--- config.mk ---
export PLATFORM = asap7
export DESIGN_NAME = stack_alu_sequencer
export DESIGN_NICKNAME = d
export VERILOG_FILES = /design/src/rtl/stack_alu_sequencer.sv
export SDC_FILE = /design/constraint.sdc
export NUM_CORES = 1
export LEC_CHECK = 0
export BUFFER_PORTS_ARGS = -buffer_cell BUFx2_ASAP7_75t_R
export CORE_UTILIZATION = 35
export CORNER = BC
export DETAILED_ROUTE_END_ITERATION = 7
export GPL_TIMING_DRIVEN = 1
export RECOVER_POWER = 25
export SETUP_SLACK_MARGIN = 10.0
export SLEW_MARGIN = 20
export SYNTH_ARGS = -nofsm -noshare
export SYNTH_HDL_FRONTEND = slang
export SYNTH_SLANG_ARGS = --single-unit
--- constraint.sdc ---
# times in ps, capacitances in fF
create_clock -name clk -period 350 [get_ports clk]
set_input_delay 17.5 -clock clk [delete_from_list [all_inputs] [get_ports clk]]
set_output_delay 17.5 -clock clk [all_outputs]
set_load 1 [all_outputs]
--- src/rtl/stack_alu_sequencer.sv ---
// Postfix program sequencer for a stack-based ALU. It stores host tokens, issues one token
// every two cycles, checks each ALU response, then pops the final result for the host.
module stack_alu_sequencer #(
   parameter int unsigned N          = 4,
   parameter int unsigned PROG_DEPTH = 16
) (
   input  logic                          clk,
   input  logic                          rst,
   input  logic                          load_valid,
   input  logic [N+2:0]                  load_token,
   output logic                          load_ready,
   input  logic                          prog_clear,
   input  logic                          start,
   output logic                          busy,
   output logic                          done,
   output logic                          error,
   output logic [$clog2(PROG_DEPTH)-1:0] err_pc,
   output logic signed [N-1:0]           result,
   output logic                          result_ovf,
   output logic [2:0]                    alu_opcode,
   output logic [N-1:0]                  alu_input_data,
   input  logic signed [N-1:0]           alu_output_data,
   input  logic                          alu_overflow,
   input  logic                          alu_success
);

   localparam int unsigned PW = $clog2(PROG_DEPTH);
   localparam int unsigned CW = PW + 1;
   localparam int unsigned TW = N + 3;

   localparam logic [2:0] OP_NOP  = 3'b000;
   localparam logic [2:0] OP_ADD  = 3'b100;
   localparam logic [2:0] OP_MUL  = 3'b101;
   localparam logic [2:0] OP_PUSH = 3'b110;
   localparam logic [2:0] OP_POP  = 3'b111;

   typedef enum logic [2:0] {
      S_IDLE,
      S_ISSUE,
      S_CHECK,
      S_FINAL_POP,
      S_FINAL_CHECK,
      S_DONE
   } state_t;

   state_t               state, state_n;
   logic [TW-1:0]        mem [PROG_DEPTH];
   logic [CW-1:0]        count, count_n;
   logic [PW-1:0]        pc, pc_n;
   logic                 error_n, ovf_n, busy_n, done_n, ready_n;
   logic [PW-1:0]        err_pc_n;
   logic signed [N-1:0]  result_n;
   logic [2:0]           opcode_n;
   logic [N-1:0]         data_n;
   logic [2:0]           cur_op;
   logic [2:0]           nxt_op;
   logic [N-1:0]         nxt_operand;
   logic                 load_fire;

   function automatic logic op_valid(input logic [2:0] op);
      return (op == OP_ADD) || (op == OP_MUL) || (op == OP_PUSH) || (op == OP_POP);
   endfunction

   // prog_clear wins over a simultaneous load
   assign load_fire = load_valid && load_ready && !prog_clear;
   assign cur_op    = mem[pc][TW-1 -: 3];
   assign {nxt_op, nxt_operand} = mem[pc_n];

   // Program memory is intentionally not reset so a program survives between runs
   always_ff @(posedge clk) begin
      if (load_fire) begin
         mem[count[PW-1:0]] <= load_token;
      end
   end

   always_ff @(posedge clk or posedge rst) begin
      if (rst) begin
         state          <= S_IDLE;
         count          <= '0;
         pc             <= '0;
         error          <= 1'b0;
         err_pc         <= '0;
         result         <= '0;
         result_ovf     <= 1'b0;
         busy           <= 1'b0;
         done           <= 1'b0;
         load_ready     <= 1'b1;
         alu_opcode     <= OP_NOP;
         alu_input_data <= '0;
      end else begin
         state          <= state_n;
         count          <= count_n;
         pc             <= pc_n;
         error          <= error_n;
         err_pc         <= err_pc_n;
         result         <= result_n;
         result_ovf     <= ovf_n;
         busy           <= busy_n;
         done           <= done_n;
         load_ready     <= ready_n;
         alu_opcode     <= opcode_n;
         alu_input_data <= data_n;
      end
   end

   // Next-state and status
   always_comb begin
      state_n  = state;
      count_n  = count;
      pc_n     = pc;
      error_n  = error;
      err_pc_n = err_pc;
      result_n = result;
      ovf_n    = result_ovf;
      case (state)
         S_IDLE: begin
            if (prog_clear) begin
               count_n = '0;
            end else if (load_fire) begin
               count_n = count + CW'(1);
            end
            if (start) begin
               error_n = 1'b0;
               ovf_n   = 1'b0;
               pc_n    = '0;
               if (count_n == '0) begin
                  error_n  = 1'b1;
                  err_pc_n = '0;
                  state_n  = S_DONE;
               end else begin
                  state_n = S_ISSUE;
               end
            end
         end
         S_ISSUE: begin
            if (!op_valid(cur_op)) begin
               error_n  = 1'b1;
               err_pc_n = pc;
               state_n  = S_DONE;
            end else begin
               state_n = S_CHECK;
            end
         end
         S_CHECK: begin
            if (!alu_success) begin
               error_n  = 1'b1;
               err_pc_n = pc;
               state_n  = S_DONE;
            end else begin
               if ((cur_op == OP_ADD) || (cur_op == OP_MUL)) begin
                  ovf_n = result_ovf | alu_overflow;
               end
               if (CW'(pc) == count - CW'(1)) begin
                  state_n = S_FINAL_POP;
               end else begin
                  pc_n    = pc + PW'(1);
                  state_n = S_ISSUE;
               end
            end
         end
         S_FINAL_POP: begin
            state_n = S_FINAL_CHECK;
         end
         S_FINAL_CHECK: begin
            if (alu_success) begin
               result_n = alu_output_data;
            end else begin
               error_n  = 1'b1;
               err_pc_n = PW'(PROG_DEPTH - 1);
            end
            state_n = S_DONE;
         end
         S_DONE: begin
            state_n = S_IDLE;
         end
         default: begin
            state_n = S_IDLE;
         end
      endcase
   end

   // Registered outputs follow the state being entered; invalid tokens go out as NOP
   always_comb begin
      opcode_n = OP_NOP;
      data_n   = '0;
      busy_n   = (state_n == S_ISSUE) || (state_n == S_CHECK) ||
                 (state_n == S_FINAL_POP) || (state_n == S_FINAL_CHECK);
      done_n   = (state_n == S_DONE);
      ready_n  = (state_n == S_IDLE) && (count_n < CW'(PROG_DEPTH));
      if ((state_n == S_ISSUE) && op_valid(nxt_op)) begin
         opcode_n = nxt_op;
         if (nxt_op == OP_PUSH) begin
            data_n = nxt_operand;
         end
      end else if (state_n == S_FINAL_POP) begin
         opcode_n = OP_POP;
      end
   end

endmodule

### Word-level counts from Yosys, hierarchy flattened

Memories as Yosys holds them, arrays and structs flattened.
Cells that the tools add are included.

| cells by class | value |
|---|---|
| $lt $le $gt $ge | 1 |
| bitwise logic cells | 1 |
| muxes and demuxes | 35 |
| reductions and logical operators | 25 |
| add/subtract/negate cells | 3 |
| eq/ne operators | 26 |

Operators by type and width:

| kind | count |
|---|---|
| two-way mux 4 bit | 10 |
| equality test 3 bit (second input constant) | 11 |
| two-way mux 5 bit | 4 |
| two-way mux 3 bit | 6 |
| != test 2 bit (second input constant) | 8 |
| case mux 4 bit (4 select lines) | 1 |
| case mux 3 bit (5 select lines) | 1 |
| equality test 3 x 2 -> 1 bit (second input constant) | 4 |
| logical OR 1 bit | 9 |
| two-way mux 1 bit | 9 |
| case mux 4 bit (2 select lines) | 1 |
| AND reduction 4 bit | 2 |
| equality test 3 x 1 -> 1 bit (second input constant) | 2 |
| logical NOT 3 bit | 2 |
| AND reduction 6 bit | 1 |
| adder 5 x 1 -> 5 bit (second input constant) | 1 |
| equality test 4 x 5 -> 1 bit | 1 |
| logical NOT 5 bit | 1 |
| < comparator 5 bit (second input constant) | 1 |
| subtractor 5 x 1 -> 5 bit (second input constant) | 1 |
| adder 4 x 1 -> 4 bit (second input constant) | 1 |
| logical AND 1 bit | 4 |
| nonzero test 4 bit | 1 |
| case mux 1 bit (3 select lines) | 1 |
| 8 further kinds | 8 |

| word-level totals | value |
|---|---|
| logic and storage cells | 104 |
| register bits after elaboration | 32 |
| memory bits (writable) | 112 |
| input bits | 18 |
| output and inout bits | 20 |
| memories | 1 |

Memories:

| name | words | bits a word | read ports | clocked after memory_dff | write ports | RTL line | RTL |
|---|---|---|---|---|---|---|---|
| mem | 16 | 7 | 2 | 0 | 1 | 47 | `logic [TW-1:0] mem [PROG_DEPTH];` |

### Logic depth before layout (Yosys ltp)

Gate-level depths: netlist of the first run.

| depth | value |
|---|---|
| depth in word-level cells | 13 |
| gate-level depth with buffers | 14 |
| gate-level depth less buffers | 11 |

### Worst setup path after synthesis of the first run

Ideal clock, no wire load.

| timing path | value |
|---|---|
| kind | flip-flop to flip-flop |
| start | reg pc[2] |
| end | reg alu_input_data[0] |
| arrival time | 319.5 ps |
| period minus slack after synthesis | 334.5 ps |
| cell stages (with the launch flop) | 13 |
| data required time | 335.0 ps |
| setup slack | 15.5 ps |
| path buffers | 2 |
| library setup time | 15.0 ps |
| cell sequence | DFFASRHQNx1 > BUFx6f > XOR2x2 > OR5x1 > NAND3x1 > OA21x2 > BUFx4f > OR5x1 > AO211x2 > AND3x1 > AO32x1 > AO221x1 > AND4x1 |

| between the ends | value |
|---|---|
| longest elaborated chain between the ends | 11 |
| elaborated cells between the ends (all ways) | 29 |
| those cells by class | add/sub: 1; eq/ne: 10; mux: 10; reduce/logical: 7; memory: 1 |

RTL lines:

| what | RTL line | RTL |
|---|---|---|
| start: declaration | 49 | `logic [PW-1:0] pc, pc_n;` |
| start signal: assignment | 93 | `pc <= pc_n;` |
| adder 4 x 1 -> 4 bit / equality test 4 x 5 -> 1 bit (equally long branches) | 156, 153 |  |
| two-way mux 4 bit | 153 | `if (CW'(pc) == count - CW'(1)) begin` |
| two-way mux 4 bit | 145 | `if (!alu_success) begin` |
| case mux 4 bit (2 select lines) | 115 | `case (state)` |
| memory read (16 x 7 bit) | -- |  |
| equality test 3 bit | 61 | `return (op == OP_ADD) \|\| (op == OP_MUL) \|\| (op == OP_PUSH) \|\| (op == OP_POP);` |
| logical OR 1 bit (3 in series) | 61 |  |
| logical AND 1 bit | 190 | `if ((state_n == S_ISSUE) && op_valid(nxt_op)) begin` |
| two-way mux 4 bit (*) | 190 |  |
| named net data_n[0] | 54 | `logic [N-1:0] data_n;` |
| end signal: assignment | 102 | `alu_input_data <= data_n;` |
| end: declaration | 21 | `output logic [N-1:0] alu_input_data,` |

The timed path passes the listed nets; every way through them passes the cells marked *.
A chain may end at the register's enable or synchronous reset.

### Worst setup path after layout of the first run

| timing path | value |
|---|---|
| start | reg pc[2] |
| end | reg alu_input_data[1] |

Same word-level chain as after synthesis.

==> run_results.csv, run 1 <==
group,metric,value,unit
outcome,run_status,"complete, no violations",
clocking,cts.path.max_buffers,2,
clocking,path_clk_slew,14,ps
worst_setup_path,endpoint,"alu_input_data[1]$_DFF_PP0_",
placed_design,place_congestion,0.615,
die,die_w,20.3,microns
synth,synthAdderAreaFrac,0,%
layout,final_common_cell,"AO21x1",
grt,grt-busiest-layer,"M2",
die,start_util,35.6,%
die,die_height,20.3,microns
timing,fmax,2.96,GHz
grt,grt_pass1_vias,7692,
synth,synth_comb_area_leader,"compound AO/OA/AOI/OAI gates",
placed_design,hpwlAfterDp,1980,microns
placed_design,placement.io_buffers,37,
worst_setup_path,start_kind,"flip-flop",
worst_setup_path,worstPathArrival,386,ps
clocking,root_buffer,"BUFx4",
die,core_region_area,330,sq um
worst_setup_path,path_buf_inv,1,
timing,hold_viol,0,
pwr,ir_drop,5.74,mV
clocking,cts_num_sinks,144,
layout,fin_nets,1025,
pwr,power.density,20500,mW/mm^2
worst_setup_path,endpoint_kind,"flip-flop",
routing,post-route-drc-count,0,
clocking,htreeDepth,4,
grt,grt_use_total,8.48,%
layout,area_growth,15.6,%
die,fp.dieArea,413,sq um
timing,slew_headroom,63.6,%
timing,finalCriticalPeriod,338,ps
synth,synth-compound-area-share,30.6,%
synth,synthSimpleGateAreaFrac,24.1,%
timing,drv_slew,0,
clocking,numCtsBuffers,17,
timing,timing.hold.ws,1.53,ps
timing,setup_viol,0,
worst_setup_path,cp_slowest_cell,"DFFASRHQNx1",
timing,fin_crit_sh,96.5,%
synth,ys_types,42,
routing,drtIter0Drc,208,
clocking,clock_latency,65,ps
worst_setup_path,rrSetupSlack,12,ps
grt,use_m2,20.9,%
pwr,power_leakage,85.0,nW
worst_setup_path,r2r_end,"alu_input_data[1]$_DFF_PP0_",
worst_setup_path,cp_slowest_stage_delay,45,ps
routing,m4_length,263,microns
worst_setup_path,crit_type,"flip-flop to flip-flop",
clocking,cts_tree,"built",
timing,clock_skew,5.18,ps
routing,num_vias,8867,
layout,final_cell_mix,"AO21x1, NOR2x1, DFFHQNx1",
synth,yosysWarningCount,1,
routing,wire_per_inst,2.51,microns
worst_setup_path,cp_top_family,"compound AO/OA/AOI/OAI gates",
routing,drt-m2-wl,1230,microns
layout,antenna_cells,0,
worst_setup_path,required,399,ps
synth,synth_top_area_share,27.8,%
timing,worstMarginPinSlew,116,ps
worst_setup_path,path_cells,"XOR2x2 -> OR5x1 -> NAND3x1 -> OA211x2 -> AOI211x1 -> BUFx10 -> AO21x1 -> OA33x2 -> OA211x2 -> AOI211x1 -> AND4x1",
timing,rsz0062_at_grt,"yes",
routing,dr.pass1.iters,5,
routing,routed_wl,2900,microns
synth,synthArstFlopShare,22.2,%
routing,routed-wl-m3,1360,microns
die,io_pins,38,
grt,grtUsagem4,2.38,%
layout,drive_above_1_share,33.9,%
worst_setup_path,crit_cells,11,
grt,overflow,0,
timing,fin_tns_setup,0,ps
flow_run,maxCapViolCount,0,
grt,grt_pass1_wl,4360,microns
synth,synth_xor_area_share,0.409,%
synth,yosys.area.top_type,"DFFHQNx1",
layout,fill_cells,1584,
synth,syn-cell-area,118,sq um
min_path,hp-class,"input pin to flip-flop",
routing,drtAntennaViolNets,0,
worst_setup_path,crit_start,"pc[2]$_DFF_PP0_",
routing,drt-vias-per-instance,7.68,
synth,synth_flop_cell,"DFFHQNx1",
worst_setup_path,worstRegToRegCells,11,
worst_setup_path,worstPathMaxFanout,9,
die,rows,67,
synth,netlist_instances,883,
grt,use_m3,16.4,%
worst_setup_path,r2r-start,"pc[2]$_DFF_PP0_",
synth,syn_avg_cell_area,0.133,sq um
grt,grt_max_degree,37,
synth,synth_top_cells_by_area,"DFFHQNx1, AO21x1, DFFASRHQNx1",
synth,seq_area_frac_synth,38.1,%
synth,synth_seq_cells,144,
## cells in the mapped netlist (5+ instances only)
cell and instances:
OAI21x1 6, BUFx3 7, OA31x2 9, OA211x2 28
OR3x1 13, DFFHQNx1 112, OR4x1 7, INVx1 49
DFFASRHQNx1 32, NAND2x1 48, OR2x2 6, AND4x1 40
AOI21x1 12, NOR2x1 114, AOI221x1 5, BUFx2 58
OA21x2 34, AND3x1 35, AO21x1 140, AO211x2 27
AO32x1 5, AO221x1 11, OA22x2 7, AND2x2 43
## repair_timing
action / in CTS / in global routing
hold endpoints to repair: 156 / 2
resized for setup: 4 / 5
setup buffers: 9 / 10
setup endpoints to repair: 4 / 6
hold buffers: 41 / 2
gates cloned: 1 / 1
pin swaps: 6 / 14
## area by class of cell
cell class              count  area, sq um  area share [%]
clock buffers              18         3.81            2.80
clock inverters            14         2.81            2.07
inverters                  52         2.39            1.76
multi-input cells         616         64.9            47.7
flip-flops and latches    144         44.8            33.0
well taps                 134         3.91            2.88
tie cells                  32         1.40            1.03
repair buffers            144         11.9            8.77
## per-layer routing
layer	part of all wire (%)	vias up
M7	0	-
M6	0	0
M5	1.4	2
M4	9.1	35
M3	47	514
M2	43	4967
M1	-	3349
## cells by family (layout without fill, tap and decap cells)
family / count (synthesis) / count (layout)
compound gates: 300 / 300
other cells: 1 / 32
buf+inv: 122 / 228
simple gates: 313 / 313
flops: 144 / 144
xor+xnor: 3 / 3
## metrics by stage
stage | total power, mW | instances | util (%) | cell area, sq um | setup WS (ps)
floorplan | 1.87 | 914 | - | 119 | 15.5
global placement | 2.06 | 1059 | 37.6 | 124 | 14.7
detailed placement | 2.06 | 1059 | 37.6 | 124 | 9.51
CTS | 2.76 | 1142 | 40.8 | 135 | 11.5
global route | 2.86 | 1154 | 41.2 | 136 | 5.20
finish | 2.78 | 1154 | 41.2 | 136 | 12.2
## sequential cells by signal, summed over array words and instances, names as in the netlist, 3 cells and up
register / count
pc: 4
count: 5
err_pc: 4
alu_opcode: 3
alu_input_data: 4
result: 4
mem: 112
state: 3
## worst register-to-register path, stage by stage (launching register included)
cell and delay, ps:
DFFASRHQNx1 45, XOR2x2 26, OR5x1 32, NAND3x1 22, OA211x2 25, AOI211x1 17
BUFx10 29, AO21x1 21, OA33x2 28, OA211x2 27, AOI211x1 24, AND4x1 28
## power by group
group	switching (mW)	total [mW]	internal (mW)
registers	0.0865	0.855	0.768
logic	0.642	1.27	0.629
clock network	0.314	0.659	0.345
## how the worst min path moves through the flow
stage | slack, ps | cells past startpoint | endpoint | startpoint
floorplan | 19 | 2 | result[0]$_DFFE_PP0P_ | alu_output_data[0]
global placement | 32 | 3 | result[0]$_DFFE_PP0P_ | alu_output_data[0]
detailed placement | 32 | 3 | result[0]$_DFFE_PP0P_ | alu_output_data[0]
CTS | 0.3 | 3 | mem[5][5]$_DFFE_PP_ | load_token[5]
global route | 0.3 | 4 | mem[9][6]$_DFFE_PP_ | load_token[6]
finish | 2 | 3 | mem[7][3]$_DFFE_PP_ | load_token[3]
Note: power is estimated with default switching activity, not from simulation.
==> run 2: changes to the inputs <==
--- a/config.mk
+++ b/config.mk
@@ -5,6 +5,7 @@
 export SDC_FILE = /design/constraint.sdc
 export NUM_CORES = 1
 export LEC_CHECK = 0
+export ABC_AREA = 1
 export BUFFER_PORTS_ARGS = -buffer_cell BUFx2_ASAP7_75t_R
 export CORE_UTILIZATION = 35
 export CORNER = BC
==> run 2 against run 1 <==
Effect of this change:
- critical path depth rose by 8
- final cell count increased by 5.6%
- register-to-register slack improved by 2 ps
- via count shrank 3.7%
- combinational power grew 16%
- clock-buffer cell count grew 8
- global-route usage is 0.87 points lower
- die area increased by 3.6%
- core utilization decreased by 0.14 points
- design area is 3.3% higher
- clock power is 19% higher
- critical endpoint is now alu_input_data[2]$_DFF_PP0_
- largest cell class unchanged
==> run_results.csv, run 2 <==
group,metric,value,unit
placed_design,hpwlAfterDp,1820,microns
timing,drv_slew,0,
clocking,cts_tree,"built",
clocking,root_buffer,"BUFx4",
routing,drt-m2-wl,1170,microns
clocking,clock_latency,65,ps
die,rows,68,
grt,overflow,0,
grt,grt_max_degree,38,
worst_setup_path,cp_slowest_stage_delay,57,ps
worst_setup_path,crit_top_cell,"NAND2x1",
worst_setup_path,r2r-start,"count[3]$_DFFE_PP0P_",
clocking,htreeDepth,4,
timing,fin_tns_setup,0,ps
placed_design,placement.io_buffers,37,
worst_setup_path,worstRegToRegCells,19,
synth,syn-cell-area,122,sq um
flow_run,maxCapViolCount,0,
synth,synth_seq_cells,144,
die,die_height,20.7,microns
pwr,p_total,3.21,mW
layout,drive_above_1_share,27.6,%
timing,fmax,2.98,GHz
pwr,ir_drop,7.41,mV
worst_setup_path,endpoint_kind,"flip-flop",
worst_setup_path,start_kind,"flip-flop",
synth,yosys.area.top_type,"DFFHQNx1",
timing,finalCriticalPeriod,335,ps
layout,fin_area,140,sq um
timing,slew_headroom,58.2,%
clocking,cts.path.max_buffers,2,
worst_setup_path,r2r_end,"alu_input_data[2]$_DFF_PP0_",
layout,area_growth,14.9,%
pwr,power.density,22800,mW/mm^2
timing,setup_viol,0,
routing,drtAntennaViolNets,0,
synth,seq_area_frac_synth,36.7,%
worst_setup_path,cp_slowest_cell,"DFFASRHQNx1",
timing,hold_viol,0,
clocking,numCtsBuffers,17,
routing,wire_per_inst,2.22,microns
placed_design,pre_cts_slack,14.6,ps
min_path,hold_depth,3,
layout,fin_nets,1088,
routing,drtIter0Drc,188,
die,start_util,35.7,%
outcome,run_status,"complete, no violations",
min_path,holdPathEnd,"mem[12][3]$_DFFE_PP_",
clocking,cts_num_sinks,144,
worst_setup_path,required,398,ps
min_path,hp-start,"load_token[3]",
routing,num_vias,8543,
worst_setup_path,worstPathArrival,383,ps
synth,synth_flop_cell,"DFFHQNx1",
grt,grt_use_total,7.61,%
layout,largest_reg_flops,112,
die,die_w,20.7,microns
timing,fin_crit_sh,95.8,%
timing,worstMarginPinSlew,134,ps
pwr,power_leakage,90.4,nW
placed_design,place_congestion,0.595,
die,io_pins,38,
routing,routed-wl-m3,1340,microns
worst_setup_path,path_cells,"INVx2 -> OAI21x1 -> NAND2x1 -> NAND2x1 -> INVx1 -> NOR2x1 -> AOI21x1 -> OAI21x1 -> BUFx6f -> BUFx6f -> NAND2x2 -> BUFx3 -> NAND2x1 -> AO21x1 -> AOI21x1 -> OAI21x1 -> NAND2x1 -> NAND2x2 -> NOR2x1",
min_path,hp-class,"input pin to flip-flop",
worst_setup_path,worstPathMaxFanout,7,
synth,synth_most_common_cell,"NAND2x1",
synth,synthArstFlopShare,22.2,%
timing,rsz0062_at_grt,"yes",
routing,dr.pass1.iters,3,
grt,grt_pass1_wl,4140,microns
synth,yosysWarningCount,1,
clocking,path_clk_slew,13,ps
routing,drt-vias-per-instance,7.01,
synth,syn_avg_cell_area,0.128,sq um
synth,synth_common_cells,"NAND2x1, DFFHQNx1, OA21x2",
synth,netlist_instances,952,
synth,ys_types,35,
routing,routed_wl,2710,microns
grt,grt_pass1_vias,7655,
routing,post-route-drc-count,0,
synth,synth_top_area_share,26.7,%
routing,m4_length,182,microns
layout,antenna_cells,0,
die,fp.dieArea,428,sq um
placed_design,placed_area,128,sq um
die,core_region_area,342,sq um
layout,final_common_cell,"NAND2x1",
worst_setup_path,rrSetupSlack,15,ps
timing,fin_ws,14.6,ps
synth,synth_top_cells_by_area,"DFFHQNx1, NAND2x1, DFFASRHQNx1",
timing,clock_skew,4.58,ps
layout,final_cell_mix,"NAND2x1, DFFHQNx1, OA21x2",
worst_setup_path,crit_type,"flip-flop to flip-flop",
-- run 2: layout make-up --
type / instances / area [sq um]
Fill cell: 1672 / 202
Sequential cell: 144 / 44.8
Inverter: 81 / 3.65
Tap cell: 136 / 3.97
Timing Repair Buffer: 133 / 11.6
Clock inverter: 6 / 0.554
Tie cell: 32 / 1.40
Multi-Input combinational cell: 661 / 68.2
Clock buffer: 26 / 6.09
-- run 2: worst max-delay path: cells and delay by family (launching register included) --
kind,cells,cell delay [ps]
and+or+nand+nor,8,101
AOI/OAI and AO/OA,6,82
buffers and inverters,5,74
DFF,1,57
-- run 2: worst max path at each step --
stage / startpoint / end / slack (ps) / cells after the start
after floorplan: count[3]$_DFFE_PP0P_ / alu_input_data[0]$_DFF_PP0_ / 39 / 17
after global placement: count[2]$_DFFE_PP0P_ / alu_opcode[0]$_DFF_PP0_ / 15 / 17
after detailed placement: count[2]$_DFFE_PP0P_ / alu_input_data[2]$_DFF_PP0_ / 15 / 18
after CTS: count[3]$_DFFE_PP0P_ / alu_input_data[1]$_DFF_PP0_ / 13 / 16
after global routing: count[0]$_DFFE_PP0P_ / alu_input_data[2]$_DFF_PP0_ / 6 / 20
final: count[3]$_DFFE_PP0P_ / alu_input_data[2]$_DFF_PP0_ / 15 / 19
-- run 2: cells by family after synthesis --
| family | synth area share [%] |
|---|---|
| compound gates | 29.0 |
| xor+xnor | 0.406 |
| buf+inv | 7.71 |
| flops | 36.7 |
| other cells | 0.0358 |
| simple gates | 26.2 |
-- run 2: where the power goes --
part           total [mW]  leakage (nW)  internal (mW)  switching, mW
Combinational        1.47          65.4          0.634          0.838
Clock               0.786          6.36          0.507          0.278
Sequential          0.948          18.6          0.836          0.112
-- run 2: timing repair --
action	4_1_cts	5_1_grt
pin swaps	0	11
setup endpoints to repair	5	7
resized for setup	0	12
gates cloned	0	3
endpoints found under the hold margin	133	1
hold buffers	33	1
setup buffers	3	26
-- run 2: through the flow --
step	utilization (%)	hold slack [ps]	std cells
global route	41.0	0.177	1219
detailed placement	37.4	39.5	1121
finish	41.0	0.620	1219
CTS	40.1	0.396	1189
floorplan	-	23.1	983
global placement	37.4	38.3	1121
-- run 2: layer usage --
layer / part of all wire [%] / track usage (%)
M6: 0 / 0
M3: 49 / 15.4
M2: 43 / 18.7
M5: 0.67 / 0.924
M7: 0 / 0
M4: 6.7 / 1.81
